`src/rtl/btn_scan.sv`:
```
// btn_scan: N-channel debouncer (TICK=sample strobe every DIV CLKs; IN raw, LEVEL debounced, PRESS/RELEASE one-CLK pulses; RST sync active-high), auto-repeat under BTN_SCAN_REPEAT_EN
module btn_scan #(
  parameter int N = 4,
  parameter int DIV = 1250000,
  parameter int STABLE = 2,
  parameter logic [N-1:0] ACT_LOW = '1,
  parameter int REP_DLY = 20,
  parameter int REP_RATE = 4
) (
  input  logic         CLK,
  input  logic         RST,
  input  logic [N-1:0] IN,
  output logic [N-1:0] LEVEL,
  output logic [N-1:0] PRESS,
  output logic [N-1:0] RELEASE,
  output logic         TICK
);
  localparam int DW = DIV > 1 ? $clog2(DIV) : 1;
  localparam int SW = $clog2(STABLE + 1);
  localparam logic [DW-1:0] LAST = DW'(DIV - 1);
  localparam logic [SW-1:0] STOP = SW'(STABLE - 1);
  logic [DW-1:0] cnt, cnt_nxt;
  logic [N-1:0] s1, s2, x;
  assign cnt_nxt = cnt == LAST ? '0 : cnt + 1'b1;
  assign x = s2 ^ ACT_LOW;
  always_ff @(posedge CLK)
    if (RST) begin
      cnt <= '0;
      TICK <= 1'b0;
      s1 <= ACT_LOW;
      s2 <= ACT_LOW;
    end else begin
      cnt <= cnt_nxt;
      TICK <= cnt_nxt == LAST;
      s1 <= IN;
      s2 <= s1;
    end
`ifdef BTN_SCAN_REPEAT_EN
  localparam int RMAX = REP_DLY > REP_RATE ? REP_DLY : REP_RATE;
  localparam int RW = RMAX > 1 ? $clog2(RMAX) : 1;
`endif
  for (genvar i = 0; i < N; i++) begin : g_ch
    logic [SW-1:0] sc;
    logic lv, pr, rl, flip, rep_hit;
    assign flip = TICK && x[i] != lv && sc == STOP;
`ifdef BTN_SCAN_REPEAT_EN
    logic [RW-1:0] rc;
    logic rep;
    assign rep_hit = TICK && lv && !flip && rc == (rep ? RW'(REP_RATE - 1) : RW'(REP_DLY - 1));
    always_ff @(posedge CLK)
      if (RST || !lv || flip) begin
        rc <= '0;
        rep <= 1'b0;
      end else if (TICK) begin
        rc <= rep_hit ? '0 : rc + 1'b1;
        rep <= rep | rep_hit;
      end
`else
    assign rep_hit = 1'b0;
`endif
    always_ff @(posedge CLK)
      if (RST) begin
        sc <= '0;
        lv <= 1'b0;
        pr <= 1'b0;
        rl <= 1'b0;
      end else begin
        sc <= !TICK ? sc : (x[i] == lv || flip) ? '0 : sc + 1'b1;
        lv <= lv ^ flip;
        pr <= (flip & ~lv) | rep_hit;
        rl <= flip & lv;
      end
    assign LEVEL[i] = lv;
    assign PRESS[i] = pr;
    assign RELEASE[i] = rl;
  end
endmodule

```
`config.mk`:
```
export PLATFORM = asap7
export DESIGN_NAME = btn_scan
export DESIGN_NICKNAME = d
export VERILOG_FILES = /design/src/rtl/btn_scan.sv
export SDC_FILE = /design/constraint.sdc
export NUM_CORES = 1
export LEC_CHECK = 0
export CORE_ASPECT_RATIO = 0.7
export CORE_MARGIN = 1
export CORE_UTILIZATION = 61
export CORNER = TC
export CTS_CLUSTER_SIZE = 30
export DETAILED_ROUTE_END_ITERATION = 10
export DONT_BUFFER_PORTS = 1
export PLACE_DENSITY = 0.84
export SLEW_MARGIN = 0
export SYNTH_ARGS = -nofsm -noshare
export SYNTH_HDL_FRONTEND = slang
export SYNTH_SLANG_ARGS = --single-unit
```
`constraint.sdc`:
```
# times in ps, capacitances in fF
create_clock -name CLK -period 970 [get_ports CLK]
set_clock_uncertainty 20 [all_clocks]
set_input_delay 97 -clock CLK [delete_from_list [all_inputs] [get_ports CLK]]
set_output_delay 97 -clock CLK [all_outputs]
set_load 5 [all_outputs]
```
-- Word level (Yosys, flattened, before mapping)
Index checks and enable logic that the tools add are counted.
- bits in registers: 50
- bits of input ports: 6
- word-level logic and storage cells: 73
- $add $sub $neg: 5
- equal/unequal tests: 14
- muxes and demuxes: 5
- bitwise gates (word level): 17
- reductions and logical operators: 12
- operators by type and width (kind ; number):
    equality test 21 bit (second input constant) ; 2
    adder 21 x 1 -> 21 bit (second input constant) ; 1
    two-way mux 21 bit ; 1
    adder 2 x 1 -> 2 bit (second input constant) ; 4
    AND 1 bit ; 8
    equality test 2 x 1 -> 1 bit (second input constant) ; 4
    logical AND 1 bit ; 8
    two-way mux 2 bit ; 4
    equality test 1 bit ; 4
    logical OR 1 bit ; 4
    != test 1 bit ; 4
    NOT 1 bit ; 4
    NOT 4 bit ; 1
    XOR 1 bit ; 4

-- Depth between registers and ports, before layout
Gate-level depths: netlist (run 1).
- depth in word-level cells: 6
- depth in mapped cells: 8
- mapped depth without buffers: 5

-- Worst setup path before layout (run 1)
Ideal clock, no wire load.
- path type: reg-to-reg
- start: register cnt[1]
- end: register TICK
- arrival: 283.6 ps
- data required time: 929.5 ps
- path slack: 646.0 ps
- stages on the path, launching flop included: 8
- clock period less this slack: 324.0 ps
- cells stage by stage: DFFHQNx1 -> OR5x1 -> BUFx6f -> OR3x2 -> BUFx6f -> NOR2x2 -> OA222x2 -> AND4x2
- word-level cells in the longest chain between the ends: 3
- RTL lines (item ; line ; RTL):
    start, declared ; 22 ; logic [DW-1:0] cnt, cnt_nxt;
    start signal, assigned ; 33 ; cnt <= cnt_nxt;
    adder 21 x 1 -> 21 bit / equality test 21 bit (equally long branches) ; 24 ; assign cnt_nxt = cnt == LAST ? '0 : cnt + 1'b1;
    two-way mux 21 bit * ; 24 ;
    equality test 21 bit * ; 34 ; TICK <= cnt_nxt == LAST;
    end signal, assigned ; 29 ; TICK <= 1'b0;
    end signal, assigned ; 34 ;
    end, declared ; 16 ; output logic TICK
Mark *: on every way between the ends. The rest lies on a longest branch, timed or not.
A chain may end at the register's enable or synchronous reset.

-- Worst setup path after layout (run 1)
- start: register cnt[0]
- end: register TICK
The elaborated chain is that of the path after synthesis.

==> results.md, run 1 <==
* TritonCTS Buffers at 5
* Synthesis Warnings at 1
* WL M2 at 210 um
* Total global routing overflow at 0
* Distinct cell type count of the synthesized netlist at 33
* Kind of start point of the critical path: register
* Cells after Synth at 251
* Placer's final routability congestion estimate at 0.567
* Die extent in x at 10.8 um
* Period Utilization, post-route at 36.6%
* Final Critical Period at 355 ps
* Number of iterations in the first detailed-routing pass at 4
* Via density at 6.99
* Layout cell share with drive strength beyond 1 at 29.3%
* Required time of the critical path at 995 ps
* Average instance area after synthesis at 0.132 um^2
* Worst-path cell chain: OR5x1 > OR3x2 > NOR2x2 > OA222x2 > AND4x2
* Adder-cell share of the synthesized area at 0%
* Total internal power at 69.3 uW
* Critical path origin: cnt[0]
* Leak Pwr at 0.0295 uW
* Outcome: complete, no violations
* Number of H-tree levels at 2
* Antenna Cells at 0
* Routed wirelength normalized by instance count at 1.69 um
* Post-synthesis to final-layout area growth at 0.619%
* Vertical die dimension at 8.15 um
* Top-level I/O count at 19
* Amount of wire on M3 after detailed routing at 210 um
* Simple-gate area share of the yosys netlist at 29.5%
* Port Buffers at 0
* Critical Path End: TICK
* Most common cell after layout, fill and taps aside: DFFHQNx1
* Endpoint of the worst register-to-register path: TICK
* Reg2Reg Launch Point: cnt[0]
* Total count of hold-check failures in the final report at 0
* Portion of total power attributed to the clock network at 29.5%
* Worst hold slack at 7.53 ps
* Classification of the worst-slack hold path: in2reg
* Final number of setup-violating endpoints at 0
* Hold path start: RST
* Core region area at 52.0 um^2
* Global-route wire length before repair at 801 um
* Starting Density at 63.5%
* Ratio of total power to cell area at 2760 nW/um^2
* Max-slew headroom at 45.3%
* Peak ir drop on the vdd network at 0.000837 V
* Setup total negative slack at 0 ps
* Post-Synthesis Net Count at 257
* Highest-count cells in the layout ignoring fill and taps: 50 x DFFHQNx1, 37 x INVx1, 19 x AND2x2
* Final net count at 244
* Bufs on Longest Clock Path at 2
* Via count at 1979
* Maximum number of pins on one net before global-route repair at 27
* Hold-fix buffer count after cts at 0
* Delay of the slowest cell on the worst path at 83 ps
* Post-synthesis cell area at 33.0 um^2
* Fmax at 2810 MHz
* Maximum fanout encountered on the critical timing path at 13
* Switching pwr at 22.3 uW
* Cell row count at 22
* Clock Sink Count at 50
* Crit path kind: reg2reg
* Clock input transition at the sequential cells of the worst setup and hold paths at 48 ps
* Fraction of power consumed by combinational cells at 2.8%
* First DRT Iteration DRCs at 23
* RSZ-0062 raised after global routing: false
* Final Routed Wirelength at 478 um
* Root buffer selected by CTS: BUFx2
* Number of standard cells in the final layout excluding fillers at 283
* Share of the yosys chip area belonging to registers at 44.2%
* Register-to-register setup slack at 615 ps
* Number of cells in the design after placement at 275
* Proportion of total power due to net switching at 24.3%
* Fill cell instance count of the final layout at 241
* DRC Markers at 0
* Number of global-route vias before repair at 1786
* #FFs+latches synth at 50
* CTS tree: built
* Slowest stage cell, crit path: DFFHQNx1
* # Post-CTS Setup Buffers at 0
* Post-detail-place hpwl at 363 um
* Resize count post-CTS at 0
* Worst-Margin Slew at 175 ps
* Cells on worst reg2reg path at 5
* Clock latency of the later-clocked register in the worst-skew pair at 59 ps
* Type of element capturing the critical path: register
* Sum of M4 wire segment lengths after detailed routing at 46 um
* Detail Route Antenna Nets at 0
* Total Die Area at 88.0 um^2
* Synthesized-area fraction occupied by ao, oa, aoi and oai cells at 13.8%
* Number of maximum-capacitance constraint violations at 0
* Worst Path Arrival at 381 ps
* Final-report max-slew violation count at 0
* Combined global-route utilization of all metal layers at 7.15%
* Dominant combinational cell family by area after synthesis: simple AND/OR/NAND/NOR gates
* Seq pwr share at 67.6%
* Xor and xnor area share after synthesis at 2.47%
[registers in the layout, summed over array words and instances, names as in the netlist]
signal,count
cnt,21
g_ch.sc,8
g_ch.lv,4
g_ch.pr,4
g_ch.rl,4
s1,4
s2,4
TICK,1
[worst min path at each step]
stage | endpoint | slack, ps | cells past startpoint
final | cnt[13] | 8 | 1
after global routing | cnt[13] | 4 | 1
after CTS | cnt[10] | 6 | 1
after detailed placement | s2[2] | 27 | 1
after global placement | s2[0] | 26 | 1
after floorplan | s2[0] | 26 | 1
[critical path, delay by kind of cell (launching register included)]
kind            cells  cell delay, ps
compound gates      1              36
simple gates        4             200
flops               1              83
[power groups by stage]
stage / sequential, uW / combinational (uW) / clock, uW
after detailed placement: 64.8 / 2.59 / 0
final: 61.9 / 2.59 / 27.0
after floorplan: 64.5 / 3.04 / 0
after global routing: 62.0 / 2.72 / 28.9
after global placement: 64.7 / 2.54 / 0
after CTS: 62.0 / 2.59 / 27.3
[cells by family after synthesis]
kind of cell / Yosys count
compound gates: 38
xor+xnor: 5
buf+inv: 57
flops: 50
simple gates: 101
[routing by layer]
metal  global-route usage [%]  vias up  share of wire, %
M7                          0        -                 0
M6                          0        0                 0
M5                       1.83        0               2.1
M4                       2.73       19               9.6
M3                       12.6       99                44
M2                       18.0     1058                44
M1                          -      803                 -
[Yosys cell counts]
library cell,count,area (um^2)
DFFHQNx1,50,14.6
INVx1,37,1.62
AND2x2,19,1.66
NAND2x1,17,1.49
BUFx2,16,1.17
OA211x2,12,1.40
OR3x1,12,1.05
OA21x2,11,1.12
AND3x1,9,0.787
OR4x1,9,0.919
OR2x2,8,0.700
NOR2x1,6,0.525
OR5x1,6,0.700
AND4x1,5,0.510
AO21x1,4,0.350
NOR3x1,4,0.642
OAI21x1,4,0.467
BUFx6f,3,0.437
AOI211x1,2,0.350
AOI21x1,2,0.233
XNOR2x2,2,0.321
XOR2x2,2,0.321
AND4x2,1,0.117
BUFx3,1,0.0875
NAND3x1,1,0.160
NOR2x2,1,0.146
OA221x2,1,0.233
OA222x2,1,0.175
OA31x2,1,0.219
OR2x4,1,0.117
OR3x2,1,0.102
OR5x2,1,0.131
XNOR2x1,1,0.175
[cell type report]
| type | instances | area (um^2) | share of cell area (%) |
|---|---|---|---|
| clock buffer | 5 | 0.365 | 1.10 |
| sequential | 50 | 14.6 | 43.9 |
| clock inverter | 3 | 0.248 | 0.746 |
| multi-input combinational | 144 | 15.1 | 45.5 |
| inverter | 37 | 1.62 | 4.87 |
| tap | 44 | 1.28 | 3.86 |
[through the flow]
step           area [um^2]  worst slack [ps]  util [%]  power (uW)
2_1_floorplan         33.0               646         -        67.6
3_3_place_gp          32.6               627      62.7        67.3
3_5_place_dp          32.6               622      62.7        67.4
4_1_cts               33.2               618      63.9        91.8
5_1_grt               33.2               613      63.9        93.6
6_report              33.2               615      63.9        91.6
(Power assumes the default switching activity.)
==> run 2: changes to the inputs <==
CORE_UTILIZATION = 56   (was 61)
PLACE_DENSITY = 0.82   (was 0.84)
clock period = 300 ps   (was 970 ps; I/O delays follow)
==> run 2 against run 1 <==
- the run now ends with negative setup slack unresolved
- register-to-register slack lost 620 ps
- critical path depth is the same
- combinational power rose to 6.6 times the previous value
- sequential power increased to 3.2 times the previous value
- clock power rose to 4.6 times the previous value
- power grew to 3.7 times the previous value
- flip-flop and latch count did not move
- die area grew 7.0%
- sequential share of layout area shrank 5.3 points
- maximum frequency increased by 18%
- cell count up 18%
==> results.md, run 2 (synthesized netlist as in run 1, its figures left out) <==
* Core region area at 56.7 um^2 (+9.1%)
* Maximum number of pins on one net before global-route repair at 26 (-3.7%)
* Type of element capturing the critical path: register
* Placer's final routability congestion estimate at 0.575 (+1.5%)
* Cell row count at 23 (+4.5%)
* Failing checks: negative setup slack
* Fmax at 3320 MHz (+18%)
* Kind of start point of the critical path: register
* Via density at 6.48 (-7.4%)
* Total count of hold-check failures in the final report at 0 (unchanged)
* Combined global-route utilization of all metal layers at 7.34% (+0.18 points)
* Bufs on Longest Clock Path at 2 (unchanged)
* Final Routed Wirelength at 525 um (+9.8%)
* Clock input transition at the sequential cells of the worst setup and hold paths at 47 ps (about the same)
* Vertical die dimension at 8.42 um (+3.3%)
* Port Buffers at 0 (unchanged)
* Worst-Margin Slew at 97.1 ps (-77.8 ps)
* Final-report max-slew violation count at 0 (unchanged)
* Final number of setup-violating endpoints at 2 (+2)
* Starting Density at 58.2% (-5.3 points)
* Root buffer selected by CTS: BUFx2
* Top Registers: cnt: 21 flops, g_ch.sc: 8 flops
* Total Power at 341 uW (+270%)
* Setup WS post-layout at -0.838 ps (-616 ps)
* Worst Path Arrival at 329 ps (-52 ps)
* Period Utilization, post-route at 100% (+64 points)
* Total Die Area at 94.1 um^2 (+7.0%)
* Leak Pwr at 0.0377 uW (+28%)
* First DRT Iteration DRCs at 22 (-4.3%)
* Ratio of total power to cell area at 9020 nW/um^2 (+230%)
* Peak ir drop on the vdd network at 0.00410 V (+390%)
* Number of flip-flops under the largest register name at 21 (unchanged)
* Total global routing overflow at 0 (unchanged)
* TritonCTS Buffers at 5 (unchanged)
* Final Critical Period at 301 ps (-54.5 ps)
* Maximum fanout encountered on the critical timing path at 10 (-3)
* CTS tree: built
* Resize count post-CTS at 0 (unchanged)
* Die extent in x at 11.2 um (+3.6%)
* Post-detail-place hpwl at 378 um (+4.1%)
* Number of maximum-capacitance constraint violations at 0 (unchanged)
* Top reg by flops: cnt
* Crit path kind: reg2reg
* Fin util at 66.7% (+2.8 points)
* Required time of the critical path at 328 ps (-668 ps)
* Final net count at 294 (+20%)
* Layout cell share with drive strength beyond 1 at 41.5% (+12 points)
* Max-slew headroom at 69.7% (+24 points)
* RSZ-0062 raised after global routing: true
* Number of global-route vias before repair at 1924 (+7.7%)
* Clock latency of the later-clocked register in the worst-skew pair at 60 ps (about the same)
* Classification of the worst-slack hold path: in2reg
* Post-synthesis to final-layout area growth at 14.6%
* Antenna Cells at 0 (unchanged)
* Outcome: complete, but fails checks
* Number of H-tree levels at 2 (unchanged)
* Detail Route Antenna Nets at 0 (unchanged)
* Highest-count cells in the layout ignoring fill and taps: 50 x DFFHQNx1, 37 x INVx1, 28 x BUFx3
* Top-level I/O count at 19 (unchanged)
* Via count at 2170 (+9.7%)
* Routed wirelength normalized by instance count at 1.57 um (-7.2%)
* Clock Sink Count at 50 (unchanged)
* Number of iterations in the first detailed-routing pass at 3 (-1)
* Most common cell after layout, fill and taps aside: DFFHQNx1
* DRC Markers at 0 (unchanged)
* Global-route wire length before repair at 869 um (+8.5%)
-- run 2: worst max-delay path, stage by stage (launching register included) --
cell and delay [ps]:
DFFHQNx1 69, OR5x2 59, OR3x2 55, NOR2x2 17, OA222x2 34, AND4x2 35
-- run 2: where the power goes --
part	switching (uW)	leakage, uW	internal, uW	total (uW)
combinational	7.87	0.0253	9.29	17.2
clock	66.4	0.00135	58.5	125
sequential	1.53	0.0110	197	199
total	75.8	0.0377	265	341
-- run 2: per-layer routing --
metal | track usage (%) | wire [um]
M4 | 2.67 | 63
M5 | 2.56 | 15
M3 | 12.4 | 220
M2 | 18.6 | 225
M7 | 0 | 0
M6 | 0 | 0
-- run 2: through the flow --
stage / area, um^2 / cells / hold slack (ps) / setup WS (ps) / setup TNS, ps
floorplan: 33.0 / 251 / 18.3 / -24.0 / -60.8
global placement: 35.0 / 304 / 7.42 / 6.09 / 0
detailed placement: 35.0 / 304 / 7.94 / 1.54 / 0
CTS: 37.7 / 334 / 1.49 / 1.17 / 0
global route: 37.8 / 335 / 12.2 / -5.90 / -21.5
finish: 37.8 / 335 / 15.7 / -0.838 / -0.910
-- run 2: area by class of cell --
cell class              instances  area (um^2)
fillers                       249         18.9
well taps                      46         1.34
repair buffers                 50         4.13
clock inverters                 1        0.117
clock buffers                   7        0.919
inverters                      37         1.62
flip-flops and latches         50         14.6
multi-input cells             144         15.1
-- run 2: path summary, 6_finish.rpt --
kind | cells after the start | from | slack, ps | to
max | 5 | cnt[7] | -0.8 | TICK
min | 5 | IN[1] | 16 | s1[1]
max reg2reg | 5 | cnt[7] | -0.8 | TICK
min reg2reg | 1 | s1[3] | 24 | s2[3]
-- run 2: timing repair --
action                     in CTS  in global routing
setup buffers                   2                  0
hold endpoints to repair       34                  1
pin swaps                       4                  4
setup endpoints to repair       3                  6
hold buffers                   20                  1
==> run 3: changes to the inputs <==
--- a/config.mk
+++ b/config.mk
@@ -6,12 +6,12 @@
 export NUM_CORES = 1
 export LEC_CHECK = 0
-export CORE_ASPECT_RATIO = 0.7
+export CORE_ASPECT_RATIO = 0.8
 export CORE_MARGIN = 1
-export CORE_UTILIZATION = 56
+export CORE_UTILIZATION = 45
 export CORNER = TC
 export CTS_CLUSTER_SIZE = 30
 export DETAILED_ROUTE_END_ITERATION = 10
 export DONT_BUFFER_PORTS = 1
-export PLACE_DENSITY = 0.82
+export PLACE_DENSITY = 0.69
 export SLEW_MARGIN = 0
 export SYNTH_ARGS = -nofsm -noshare
==> constraint.sdc (replaced) <==
# times in ps, capacitances in fF
create_clock -name CLK -period 300 [get_ports CLK]
set_clock_uncertainty 20 [all_clocks]
set_input_delay 90 -clock CLK [delete_from_list [all_inputs] [get_ports CLK]]
set_output_delay 90 -clock CLK [all_outputs]
set_load 5 [all_outputs]
==> run 3 against run 2 <==
- worst hold slack lost 4.8 ps
- critical path depth is the same
- highest routed layer unchanged
- the run still ends with negative setup slack unresolved
- register-to-register slack about the same
- clock power shrank 33%
- power is 13% lower
- maximum frequency fell by 0.28%
- count of clock-buffer cells in the layout decreased by 1
- core utilization decreased by 16 points
- cell count down 3.3%
- wire length down 7.0%
- via count is 5.0% lower
- flip-flop and latch count unchanged
==> results.md, run 3 (synthesized netlist as in run 1, its figures left out) <==
* Outcome: complete, but fails checks
* Failing checks: negative setup slack
* Maximum number of pins on one net before global-route repair at 26 (unchanged)
* Root buffer selected by CTS: BUFx2
* First DRT Iteration DRCs at 46 (+110%)
* Final-report max-slew violation count at 0 (unchanged)
* Bufs on Longest Clock Path at 2 (unchanged)
* Portion of total power attributed to the clock network at 28.6% (-8.0 points)
* RSZ-0062 raised after global routing: true
* Cell row count at 28 (+22%)
* Vertical die dimension at 9.66 um (+15%)
* Clock input transition at the sequential cells of the worst setup and hold paths at 44 ps (-3 ps)
* Routed wirelength normalized by instance count at 1.51 um (-3.9%)
* CTS tree: built
* Antenna Cells at 0 (unchanged)
* Kind of start point of the critical path: register
* Number of iterations in the first detailed-routing pass at 3 (unchanged)
* Core region area at 71.9 um^2 (+27%)
* Via count at 2061 (-5.0%)
* Global-route wire length before repair at 802 um (-7.7%)
* Combined global-route utilization of all metal layers at 5.70% (-1.6 points)
* Leak Pwr at 0.0352 uW (-6.6%)
* Final net count at 274 (-6.8%)
* Post-Place Setup Slack at 4.44 ps (+2.91 ps)
* WL M2 at 228 um (+1.3%)
* Number of global-route vias before repair at 1812 (-5.8%)
* Sum of M4 wire segment lengths after detailed routing at 38 um (-40%)
* Total internal power at 228 uW (-14%)
* Number of flip-flops under the largest register name at 21 (unchanged)
* Proportion of total power due to net switching at 22.7% (+0.49 points)
* Required time of the critical path at 324 ps (-3 ps)
* Placer's final routability congestion estimate at 0.535 (-7.1%)
* Register-to-register setup slack at -2 ps (about the same)
* Worst-Margin Slew at 78.0 ps (-19.1 ps)
* Clock latency of the later-clocked register in the worst-skew pair at 57 ps (-3 ps)
* Fraction of power consumed by combinational cells at 4.0% (-1.0 points)
* Peak ir drop on the vdd network at 0.00289 V (-29%)
* Type of element capturing the critical path: register
* Final Critical Period at 302 ps (+0.839 ps)
* Starting Density at 45.9% (-12 points)
* Crit path kind: reg2reg
* Top reg by flops: cnt
* Maximum fanout encountered on the critical timing path at 12 (+2)
* Max-slew headroom at 75.6% (+6.0 points)
* Total count of hold-check failures in the final report at 0 (unchanged)
* Fill cell instance count of the final layout at 340 (+37%)
* Worst hold slack at 10.8 ps (-4.83 ps)
* Post-synthesis to final-layout area growth at 9.36%
* Fmax at 3310 MHz (-0.28%)
* Top Registers: cnt: 21 flops, g_ch.sc: 8 flops
* Post-detail-place hpwl at 353 um (-6.5%)
* Amount of wire on M3 after detailed routing at 208 um (-5.5%)
* Total Die Area at 112 um^2 (+19%)
* Period Utilization, post-route at 101% (+0.28 points)
* Total Power at 295 uW (-13%)
* Total global routing overflow at 0 (unchanged)
* Detail Route Antenna Nets at 0 (unchanged)
* Die extent in x at 11.6 um (+3.6%)
* Worst Path Arrival at 326 ps (-2 ps)
* Area of the multi-input gates at 15.1 um^2 (unchanged)
* TritonCTS Buffers at 5 (unchanged)
* Switching pwr at 67.1 uW (-12%)
* Worst-path cell chain: OR5x1 > OR3x2 > NOR2x2 > OA222x2 > AND4x2
* DRC Markers at 0 (unchanged)
* Number of maximum-capacitance constraint violations at 0 (unchanged)
* Layout cell share with drive strength beyond 1 at 36.9% (-4.6 points)
* Classification of the worst-slack hold path: in2reg
* Final number of setup-violating endpoints at 2 (unchanged)
* Port Buffers at 0 (unchanged)
* Slowest stage cell, crit path: DFFHQNx1
* Number of H-tree levels at 2 (unchanged)
* Final Routed Wirelength at 488 um (-7.0%)
* Via density at 6.36 (-1.8%)
* Ratio of total power to cell area at 8170 nW/um^2 (-9.3%)
* Topmost layer with routed signal wires: M5
* Setup WS post-layout at -1.68 ps (-0.839 ps)
* Clock Sink Count at 50 (unchanged)
* Highest-count cells in the layout ignoring fill and taps: 50 x DFFHQNx1, 37 x INVx1, 28 x BUFx3
* Seq pwr share at 67.5% (+9.2 points)
* Top-level I/O count at 19 (unchanged)
* Delay of the slowest cell on the worst path at 61 ps (-8 ps)
* Most common cell after layout, fill and taps aside: DFFHQNx1
* Sequential standard cell area at 14.6 um^2 (unchanged)
==> run 3: layout make-up <==
type                    count  share of cell area (%)
inverters                  37                    4.48
clock inverters             1                   0.202
clock buffers               6                    1.33
multi-input cells         144                    41.9
flip-flops and latches     50                    40.4
well taps                  56                    4.52
repair buffers             30                    7.19
==> run 3: per-stage QoR <==
stage	utilization (%)	instance area (um^2)	std cells	setup TNS, ps
floorplan	-	33.0	251	-60.8
global placement	48.8	35.1	311	0
detailed placement	48.8	35.1	311	0
CTS	49.8	35.8	320	-0.176
global route	50.2	36.1	324	-23.7
finish	50.2	36.1	324	-3.25
==> run 3: worst paths after layout <==
kind	cells past startpoint	end	from
setup / recovery	5	TICK	cnt[0]
hold / removal	1	s1[0]	IN[0]
setup reg to reg	5	TICK	cnt[0]
hold reg to reg	1	s2[1]	s1[1]
==> run 3: routing by layer <==
metal  vias to the layer above  global-route usage [%]
M1                         862                       -
M2                        1102                    14.1
M3                          81                    9.56
M4                          16                    2.17
M5                           0                    2.22
M6                           0                       0
M7                           -                       0
==> run 3: repair_timing <==
| item | in CTS | in global routing |
|---|---|---|
| resized for setup | 0 | 0 |
| endpoints found under the setup margin | 1 | 5 |
| endpoints found under the hold margin | 2 | 0 |
| pin swaps | 0 | 4 |
| hold buffers | 2 | 0 |
| setup buffers | 0 | 4 |
==> run 3: critical path, delay by kind of cell, from the launching register on <==
| family | cells | cell delay [ps] |
|---|---|---|
| simple gates | 4 | 170 |
| compound gates | 1 | 34 |
| flops | 1 | 61 |
==> run 3: power by group through the flow <==
| stage | Combinational (uW) | Clock [uW] | Sequential [uW] |
|---|---|---|---|
| 4_1_cts | 11.7 | 85.7 | 199 |
| 3_5_place_dp | 11.3 | 0 | 208 |
| 3_3_place_gp | 11.3 | 0 | 208 |
| 5_1_grt | 12.2 | 91.7 | 199 |
| 6_report | 11.7 | 84.3 | 199 |
| 2_1_floorplan | 9.77 | 0 | 209 |
